`config.mk`:
```
export PLATFORM = ihp-sg13g2
export DESIGN_NAME = mem_port_arbiter
export DESIGN_NICKNAME = d
export VERILOG_FILES = /design/src/rtl/mem_port_arbiter.sv
export SDC_FILE = /design/constraint.sdc
export NUM_CORES = 1
export LEC_CHECK = 0
export ABC_AREA = 1
export BUFFER_PORTS_ARGS = -buffer_cell sg13g2_buf_2
export CAP_MARGIN = 20
export CELL_PAD_IN_SITES_DETAIL_PLACEMENT = 1
export CELL_PAD_IN_SITES_GLOBAL_PLACEMENT = 1
export CORE_MARGIN = 20
export CORE_UTILIZATION = 19
export DETAILED_ROUTE_END_ITERATION = 16
export HOLD_SLACK_MARGIN = 0.06
export PLACE_DENSITY = 0.84
export SYNTH_ARGS = -nofsm -noshare
export SYNTH_HDL_FRONTEND = slang
export SYNTH_SLANG_ARGS = --single-unit
```
`constraint.sdc`:
```
create_clock -name clk -period 1.1 [get_ports clk]
set_input_delay 0.11 -clock clk [delete_from_list [all_inputs] [get_ports clk]]
set_output_delay 0.11 -clock clk [all_outputs]
set_load 0.005 [all_outputs]
```
`src/rtl/mem_port_arbiter.sv`:
```
// ============================================================================
// Module  : mem_port_arbiter
// Brief   : Fetch/data arbiter onto a single-port memory with starvation guard.
// Revision: 1.0 - initial release
// ============================================================================
`default_nettype none

module mem_port_arbiter #(
  parameter int ADDR_W     = 8,
  parameter int DATA_W     = 16,
  parameter int STARVE_LIM = 3
) (
  input  logic              clk,
  input  logic              rst_n,
  input  logic              enable,
  // instruction-fetch port
  input  logic              i_req,
  input  logic [ADDR_W-1:0] i_addr,
  output logic              i_gnt,
  output logic              i_rvalid,
  output logic [DATA_W-1:0] i_rdata,
  // data port
  input  logic              d_req,
  input  logic              d_we,
  input  logic [ADDR_W-1:0] d_addr,
  input  logic [DATA_W-1:0] d_wdata,
  output logic              d_gnt,
  output logic              d_rvalid,
  output logic [DATA_W-1:0] d_rdata,
  // single-port memory
  output logic              m_en,
  output logic              m_we,
  output logic [ADDR_W-1:0] m_addr,
  output logic [DATA_W-1:0] m_wdata,
  input  logic [DATA_W-1:0] m_rdata
);

  localparam logic [1:0] C_STARVE_LIM = 2'(STARVE_LIM);

  logic [1:0] r_starve_cnt;
  logic       r_rd_pend_i;
  logic       r_rd_pend_d;

  logic       w_active;
  logic       w_starved;
  logic       w_i_gnt;
  logic       w_d_gnt;
  logic [1:0] w_starve_nxt;

  // Grants are combinational from the request; reset also masks them so that
  // every output reads zero while rst_n is low.
  always_comb begin
    w_active  = enable & rst_n;
    w_starved = i_req & (r_starve_cnt == C_STARVE_LIM);
    w_i_gnt   = w_active & i_req & (~d_req | w_starved);
    w_d_gnt   = w_active & d_req & ~w_i_gnt;
  end

  always_comb begin
    w_starve_nxt = r_starve_cnt;
    if (enable) begin
      if (!i_req || w_i_gnt) begin
        w_starve_nxt = 2'd0;
      end else if (r_starve_cnt != C_STARVE_LIM) begin
        w_starve_nxt = r_starve_cnt + 2'd1;
      end
    end
  end

  always_ff @(posedge clk or negedge rst_n) begin
    if (!rst_n) begin
      r_starve_cnt <= 2'd0;
      r_rd_pend_i  <= 1'b0;
      r_rd_pend_d  <= 1'b0;
    end else begin
      r_starve_cnt <= w_starve_nxt;
      r_rd_pend_i  <= w_i_gnt;
      r_rd_pend_d  <= w_d_gnt & ~d_we;
    end
  end

  always_comb begin
    i_gnt   = w_i_gnt;
    d_gnt   = w_d_gnt;
    m_en    = w_i_gnt | w_d_gnt;
    m_we    = w_d_gnt & d_we;
    m_addr  = '0;
    m_wdata = '0;
    if (w_i_gnt) begin
      m_addr = i_addr;
    end else if (w_d_gnt) begin
      m_addr  = d_addr;
      m_wdata = d_wdata;
    end
  end

  // Read data is steered from the memory for exactly the cycle after issue.
  always_comb begin
    i_rvalid = r_rd_pend_i;
    d_rvalid = r_rd_pend_d;
    i_rdata  = r_rd_pend_i ? m_rdata : '0;
    d_rdata  = r_rd_pend_d ? m_rdata : '0;
  end

endmodule

`default_nettype wire

```
==> flow_summary.ini, run 1 <==
[sta]
drv_fanout = 0
fin_crit_sh_pct = 91.1
clock_skew_ns = 0.000739
setup-violations-final = 0
finalHoldViolCount = 0
relSlewSlack_pct = 94.3
min_period_ns = 1.00
finalMaxSlewViolations = 0
fmax_ghz = 0.998
timing.final.ws_setup_ns = 0.0976
tightest_slew_ns = 0.143

[grt]
grt_max_degree = 9
grt_use_total_pct = 5.61
antenna_found_initial = 0
grt_pass1_wl_microns = 8720
grt_pass1_vias = 1252
grt.overflow.total = 0

[power]
p_leak_nw = 212
pwr_density_cell_nw_per_um2 = 240
ir_worst_vdd_mv = 0.920
total_power_w = 0.000580

[clock_network]
cts.path.max_buffers = 2
cts.reportedPaths.clkPinSlew_ns = 0.03
insertion_delay_ns = 0.15
clock_sinks = 4
cts_made_buffers = 3
htreeDepth = 1
cts_tree = done
cts-root-buf = buf_4

[floorplanning]
initial_core_util_pct = 20.4
ios = 116
core_sq_um = 6060
dieArea_sq_um = 14600
tap_cells = 0
die_h_microns = 121
die_x_microns = 121
rows = 20

[detailed_routing]
wl_per_cell_microns = 23.7
drt_wl_total_microns = 6270
drtIter0Drc = 28
viasPerCell = 4.17
dr.pass1.iters = 4
vias = 1105
drc = 0
antenna_left = 0

[setup_path]
path_cells = nand2_2 > nand2_2 > buf_2 > buf_1 > nand4_1 > nand2_1 > buf_2
required_ns = 0.99
r2r_slack_ns = 0.36
critical_path_arrival_ns = 0.89
crit_family = simple AND/OR/NAND/NOR gates
cp-start-kind = flop
cpPeakStageDelay_ns = 0.20
cp_slowest_cell = dfrbpq_1
crit_type = reg -> out
crit_buf_inv = 3
path_max_fanout = 4
endpoint_kind = primary output

[finish]
fill_cells = 530
drive_gt1_share_pct = 50.9
final_area_sq_um = 2410
antenna_cells = 0
area_growth_pct = 94.6
fin_nets = 321

[logic_synthesis]
synthCells = 135
synth.distinct_cells = 14
synthTopCellsByCount = 42 x nand2_1, 35 x inv_1, 12 x nor2b_1, 9 x nand3_1
synth_top_area_cell = nand2_1
synth_warnings = 1
yosysMostFrequentCell = nand2_1
synthesis.area_sq_um = 1240
synth_fp_nets = 189
synth.top_cell.area_share_pct = 24.6
ys_seq_elements = 4
synth_ff_type = dfrbpq_1
avgSynthCellArea_sq_um = 9.18
ys_seq_area_share_pct = 15.8
synth_area_leaders = nand2_1 25%, dfrbpq_1 16%, inv_1 15%

[place]
io_buffers = 115
place_worst_setup_slack_ns = 0.117
hpwlAfterDp_microns = 5720
placed_area_sq_um = 2320
globalplace.congestion = 0.618

[status]
status = finished, final reports clean

[min_path]
hold_class = in -> reg

[run]
drv_cap = 0
-- final timing paths --
kind,startpoint,end,cells past startpoint
min in group asynchronous,rst_n,r_starve_cnt[0],1
setup reg to reg,r_starve_cnt[1],r_starve_cnt[0],6
setup / recovery,r_starve_cnt[1],m_addr[5],7
hold reg to reg,r_starve_cnt[1],r_starve_cnt[1],2
max in group asynchronous,rst_n,d_rvalid,1
hold / removal,d_we,d_rvalid,2
-- cell type report --
cell class	count	area, sq um	share of cell area, %
clock buffer	3	43.5	1.81
inverter	35	191	7.90
timing repair buffer	132	1180	49.1
multi-input combinational	91	798	33.1
sequential	4	196	8.13
-- registers in the layout, indices dropped and copies added (netlist names) --
name / flops
d_rvalid: 1
r_starve_cnt: 2
i_rvalid: 1
-- cell usage in the layout, fill, tap and decap left out --
cell,netlist,layout
nor2_2,1,1
buf_4,0,5
inv_1,35,35
nor2_1,3,3
nand2_2,5,5
buf_1,3,14
nor2b_2,8,8
buf_2,1,116
nand3_1,9,9
nand4_1,8,8
nand2_1,42,42
nand2b_1,3,3
dfrbpq_1,4,4
nor2b_1,12,12
-- cells by family after synthesis --
kind of cell | synth area share [%]
simple gates | 64.4
flops | 15.8
buf+inv | 19.8
-- report_power, final --
group          switching [W]  internal [W]  total [W]
Sequential        0.00000779      0.000215   0.000222
Clock              0.0000371     0.0000988   0.000136
Combinational      0.0000931      0.000128   0.000221
Total               0.000138      0.000442   0.000580
-- metal layers --
layer,share of wire (%),GRT usage [%],up-vias,routed length [microns]
Metal3,51,9.86,2,3180
Metal4,0.016,0,0,1
Metal5,0,0,-,0
Metal2,49,12.9,445,3090
Metal1,-,-,658,-
-- what timing repair did --
| item | CTS | global route |
|---|---|---|
| endpoints found under the setup margin | 9 | 24 |
| hold buffers | 0 | 0 |
| pin swaps | 0 | 0 |
| gates resized for setup | 2 | 2 |
| setup buffers | 0 | 5 |
| cloned | 0 | 0 |
-- through the flow --
step / TNS [ns] / hold WS (ns) / utilization [%] / cells
after floorplan: 0 / 0.164 / - / 135
after global placement: 0 / 0.242 / 38.2 / 257
after detailed placement: 0 / 0.244 / 38.2 / 257
after CTS: 0 / 0.0835 / 39.0 / 260
after global routing: -0.000716 / 0.0852 / 39.8 / 265
final: 0 / 0.0860 / 39.8 / 265
-- worst register-to-register path, stage by stage, from the launching register on --
cell and delay, ns:
dfrbpq_1 0.20, nand2_2 0.06, nand2_2 0.05, buf_1 0.09, nand3_1 0.12, nand2_1 0.08
nor2b_1 0.04
(Power assumes the default switching activity.)
==> run 2: changes to the inputs <==
--- a/config.mk
+++ b/config.mk
@@ -11,10 +11,10 @@
 export CELL_PAD_IN_SITES_DETAIL_PLACEMENT = 1
 export CELL_PAD_IN_SITES_GLOBAL_PLACEMENT = 1
 export CORE_MARGIN = 20
-export CORE_UTILIZATION = 19
+export CORE_UTILIZATION = 20
 export DETAILED_ROUTE_END_ITERATION = 16
 export HOLD_SLACK_MARGIN = 0.06
-export PLACE_DENSITY = 0.84
+export PLACE_DENSITY = 0.88
 export SYNTH_ARGS = -nofsm -noshare
 export SYNTH_HDL_FRONTEND = slang
 export SYNTH_SLANG_ARGS = --single-unit
==> constraint.sdc (replaced) <==
create_clock -name clk -period 1.17 [get_ports clk]
set_input_delay 0.117 -clock clk [delete_from_list [all_inputs] [get_ports clk]]
set_output_delay 0.117 -clock clk [all_outputs]
set_load 0.005 [all_outputs]
==> run 2 against run 1 <==
Effect of this change:
- clock power down 6%
- die area down 3.4%
- non-clock buffer count down 4
- sequential power down 5%
- clock skew about the same
- total power down 7.1%
- register-to-register slack better by 0.06 ns
- flip-flop and latch count unchanged
- routed wire length up 0.80%
- combinational power down 9.0%
- clock-buffer cell count unchanged
- hold slack better by 0.0031 ns
- largest power group unchanged
==> flow_summary.ini, run 2 (synthesized netlist as in run 1, its figures left out) <==
[grt]
grt_use_total_pct = 6.07
grt_max_degree = 9
grt_pass1_wl_microns = 9100
antenna_found_initial = 0
grt_pass1_vias = 1242
grt.overflow.total = 0

[place]
placed_area_sq_um = 2320
globalplace.congestion = 0.628
io_buffers = 115
hpwlAfterDp_microns = 5810
place_worst_setup_slack_ns = 0.157

[finish]
area_growth_pct = 91.7
regMostFlops = r_starve_cnt
final_common_cell = buf_2
drive_gt1_share_pct = 51.3
fin_nets = 317
final_area_sq_um = 2380
seqCellArea_sq_um = 196
final_core_util_pct = 40.2
fill_cells = 530
multiInputGateArea_sq_um = 798
antenna_cells = 0
largest_reg_flops = 2
final_cell_mix = 116 x buf_2, 42 x nand2_1, 35 x inv_1

[clock_network]
cts_tree = done
cts_setup_buffers = 0
cts.path.max_buffers = 2
clock_sinks = 4
cts_resized = 0
cts-root-buf = buf_4
insertion_delay_ns = 0.15
cts_made_buffers = 3
postCtsHoldBufs = 0
cts.reportedPaths.clkPinSlew_ns = 0.03
htreeDepth = 1

[power]
p_leak_nw = 202
ir_worst_vdd_mv = 0.767
pwr_density_cell_nw_per_um2 = 227
total_power_w = 0.000539

[detailed_routing]
antenna_left = 0
drt_wl_total_microns = 6320
viasPerCell = 4.33
vias = 1130
drc = 0
wl_per_cell_microns = 24.2
drtIter0Drc = 39
dr.pass1.iters = 6

[sta]
rsz0062_at_grt = no
tightest_slew_ns = 0.149
clock_skew_ns = 0.000989
drv_fanout = 0
setup-violations-final = 0
relSlewSlack_pct = 94.1
fmax_ghz = 0.958
finalMaxSlewViolations = 0
min_period_ns = 1.04
finalHoldViolCount = 0
timing.final.ws_setup_ns = 0.126
fin_crit_sh_pct = 89.2
fin_tns_setup_ns = 0

[min_path]
hold_class = in -> reg

[floorplanning]
tap_cells = 0
die_x_microns = 119
die_h_microns = 119
rows = 20
core_sq_um = 5910
dieArea_sq_um = 14100
ios = 116
initial_core_util_pct = 21.0

[setup_path]
cp-start-kind = flop
path_max_fanout = 8
endpoint_kind = primary output
crit_type = reg -> out
r2r_slack_ns = 0.42
critical_path_arrival_ns = 0.93
required_ns = 1.05

[run]
drv_cap = 0

[status]
status = finished, final reports clean
[run 2: cell types whose count changed in the layout (fill, tap and decap cells not counted), sizes merged]
cell  previous run  this run
buf            135       131
[run 2: final cells by class]
| type | count | area share (%) |
|---|---|---|
| Timing Repair Buffer | 128 | 48.3 |
| Multi-Input combinational cell | 91 | 33.6 |
| Sequential cell | 4 | 8.25 |
| Inverter | 35 | 8.02 |
| Clock buffer | 3 | 1.83 |
[run 2: worst paths after layout]
kind / cells after the start / endpoint / start
min: 2 / d_rvalid / d_we
max reg2reg: 6 / d_rvalid / r_starve_cnt[1]
max: 7 / m_addr[7] / r_starve_cnt[1]
max in group asynchronous: 1 / i_rvalid / rst_n
min in group asynchronous: 1 / r_starve_cnt[1] / rst_n
min reg2reg: 2 / r_starve_cnt[1] / r_starve_cnt[1]
[run 2: per-stage QoR]
stage          instances  hold slack, ns
4_1_cts              260          0.0885
2_1_floorplan        135           0.171
6_report             261          0.0891
3_5_place_dp         257           0.250
5_1_grt              261          0.0918
3_3_place_gp         257           0.249
[run 2: critical path: stages (launching register included)]
cell and delay (ns):
dfrbpq_1 0.19, nand2_2 0.05, nand2_2 0.09, nand2_2 0.05, buf_1 0.16, nand3_1 0.11
nand2_1 0.05, buf_2 0.08
[run 2: layer usage]
layer / up-vias / routed length, microns / track usage (%)
Metal1: 649 / - / -
Metal2: 475 / 2780 / 13.2
Metal5: - / 0 / 0
Metal4: 0 / 20 / 0
Metal3: 6 / 3520 / 11.3
[run 2: where the power goes]
part	total (W)	switching (W)	internal (W)
logic	0.000201	0.0000861	0.000115
registers	0.000210	0.00000782	0.000202
clock network	0.000128	0.0000354	0.0000929
==> run 3: changes to the inputs <==
--- a/config.mk
+++ b/config.mk
@@ -7,14 +7,14 @@
 export LEC_CHECK = 0
 export ABC_AREA = 1
 export BUFFER_PORTS_ARGS = -buffer_cell sg13g2_buf_2
-export CAP_MARGIN = 20
 export CELL_PAD_IN_SITES_DETAIL_PLACEMENT = 1
 export CELL_PAD_IN_SITES_GLOBAL_PLACEMENT = 1
 export CORE_MARGIN = 20
-export CORE_UTILIZATION = 20
+export CORE_UTILIZATION = 19
 export DETAILED_ROUTE_END_ITERATION = 16
 export HOLD_SLACK_MARGIN = 0.06
-export PLACE_DENSITY = 0.88
+export MAX_ROUTING_LAYER = Metal4
+export PLACE_DENSITY = 0.84
 export SYNTH_ARGS = -nofsm -noshare
 export SYNTH_HDL_FRONTEND = slang
 export SYNTH_SLANG_ARGS = --single-unit
==> constraint.sdc (replaced) <==
create_clock -name clk -period 1.2 [get_ports clk]
set_input_delay 0.12 -clock clk [delete_from_list [all_inputs] [get_ports clk]]
set_output_delay 0.12 -clock clk [all_outputs]
set_load 0.005 [all_outputs]
==> run 3 against run 2 <==
Effect of this change:
- non-clock buffer count decreased by 1
- clock skew about the same
- sequential share of layout area increased by 0.057 points
- first-iteration DRC count decreased by 49%
- cell count decreased by 0.38%
- setup slack got worse by 0.031 ns
- final area decreased by 0.69%
- flip-flop and latch count unchanged
- total power decreased by 2.9%
- global-route usage increased by 2.2 points
- largest cell class unchanged
- largest power group unchanged
==> flow_summary.ini, run 3 (synthesized netlist as in run 1, its figures left out) <==
[status]
status = finished, final reports clean

[setup_path]
endpoint_kind = primary output
path_max_fanout = 8
required_ns = 1.08
cp-start-kind = flop
critical_path_arrival_ns = 0.98
crit_type = reg -> out

[detailed_routing]
vias = 1127
antenna_left = 0
drtIter0Drc = 20
wl_per_cell_microns = 24.7
viasPerCell = 4.33
dr.pass1.iters = 4
drt_wl_total_microns = 6420
drc = 0

[sta]
drv_fanout = 0
min_period_ns = 1.10
fin_tns_setup_ns = 0
fin_crit_sh_pct = 92.1
clock_skew_ns = 0.00138
fmax_ghz = 0.905
finalMaxSlewViolations = 0
setup-violations-final = 0
relSlewSlack_pct = 91.6
rsz0062_at_grt = no
timing.final.ws_setup_ns = 0.0952
tightest_slew_ns = 0.211
finalHoldViolCount = 0

[grt]
grt_use_total_pct = 8.22
antenna_found_initial = 0
grt.overflow.total = 0
grt_pass1_wl_microns = 9160
grt_max_degree = 9
grt_pass1_vias = 1287

[clock_network]
cts_setup_buffers = 0
cts.reportedPaths.clkPinSlew_ns = 0.03
cts_resized = 0
clock_sinks = 4
cts.path.max_buffers = 2
htreeDepth = 1
cts_tree = done
cts-root-buf = buf_4
cts_made_buffers = 3
insertion_delay_ns = 0.15
postCtsHoldBufs = 0

[power]
p_leak_nw = 213
pwr_density_cell_nw_per_um2 = 222
ir_worst_vdd_mv = 1.16

[finish]
area_growth_pct = 90.3
largest_reg_flops = 2
final_cell_mix = 115 x buf_2, 42 x nand2_1, 35 x inv_1
drive_gt1_share_pct = 50.8
regMostFlops = r_starve_cnt
final_common_cell = buf_2
antenna_cells = 0
fin_nets = 316

[min_path]
hold_class = in -> reg

[floorplanning]
ios = 116
rows = 20
dieArea_sq_um = 14600
core_sq_um = 6060
die_x_microns = 121
initial_core_util_pct = 20.4
tap_cells = 0
die_h_microns = 121

[place]
globalplace.congestion = 0.784
place_worst_setup_slack_ns = 0.170
io_buffers = 115
hpwlAfterDp_microns = 5860

[run]
drv_cap = 0
[run 3: power breakdown]
group | switching (W) | internal (W)
Clock | 0.0000346 | 0.0000906
Sequential | 0.00000783 | 0.000197
Combinational | 0.0000830 | 0.000110
[run 3: layout make-up]
cell class                 count  area (sq um)
inverter                      35           191
clock buffer                   3          43.5
fill                         539          3700
timing repair buffer         127          1130
sequential                     4           196
multi-input combinational     91           798
[run 3: through the flow]
step | util, % | hold slack [ns] | power (W) | cell area, sq um | std cells
detailed placement | 38.2 | 0.255 | 0.000401 | 2320 | 257
floorplan | - | 0.174 | 0.000282 | 1240 | 135
global placement | 38.2 | 0.251 | 0.000395 | 2320 | 257
global route | 38.9 | 0.0965 | 0.000549 | 2360 | 260
finish | 38.9 | 0.0934 | 0.000523 | 2360 | 260
CTS | 38.9 | 0.0947 | 0.000527 | 2360 | 260
[run 3: critical path, cell delays in order (launching register included)]
cell and delay (ns):
dfrbpq_1 0.19, nand2_2 0.05, nand2_2 0.09, nand2_2 0.05, nand2_2 0.09, buf_1 0.19, nor2b_2 0.08, buf_2 0.09
[run 3: layer usage]
layer	vias to the layer above	global-route usage [%]	wire [microns]
Metal1	646	-	-
Metal2	481	14.3	3190
Metal3	0	9.83	3220
Metal4	0	0	0
Metal5	-	-	0
[run 3: path summary, 6_finish.rpt]
check | slack [ns] | end | cells past startpoint | startpoint
setup / recovery | 0.1 | m_wdata[7] | 7 | r_starve_cnt[1]
hold / removal | 0.09 | d_rvalid | 2 | d_we
setup reg to reg | 0.39 | d_rvalid | 6 | r_starve_cnt[1]
hold reg to reg | 0.38 | r_starve_cnt[1] | 2 | r_starve_cnt[1]
max in group asynchronous | 1.00 | i_rvalid | 1 | rst_n
min in group asynchronous | 0.18 | r_starve_cnt[0] | 1 | rst_n
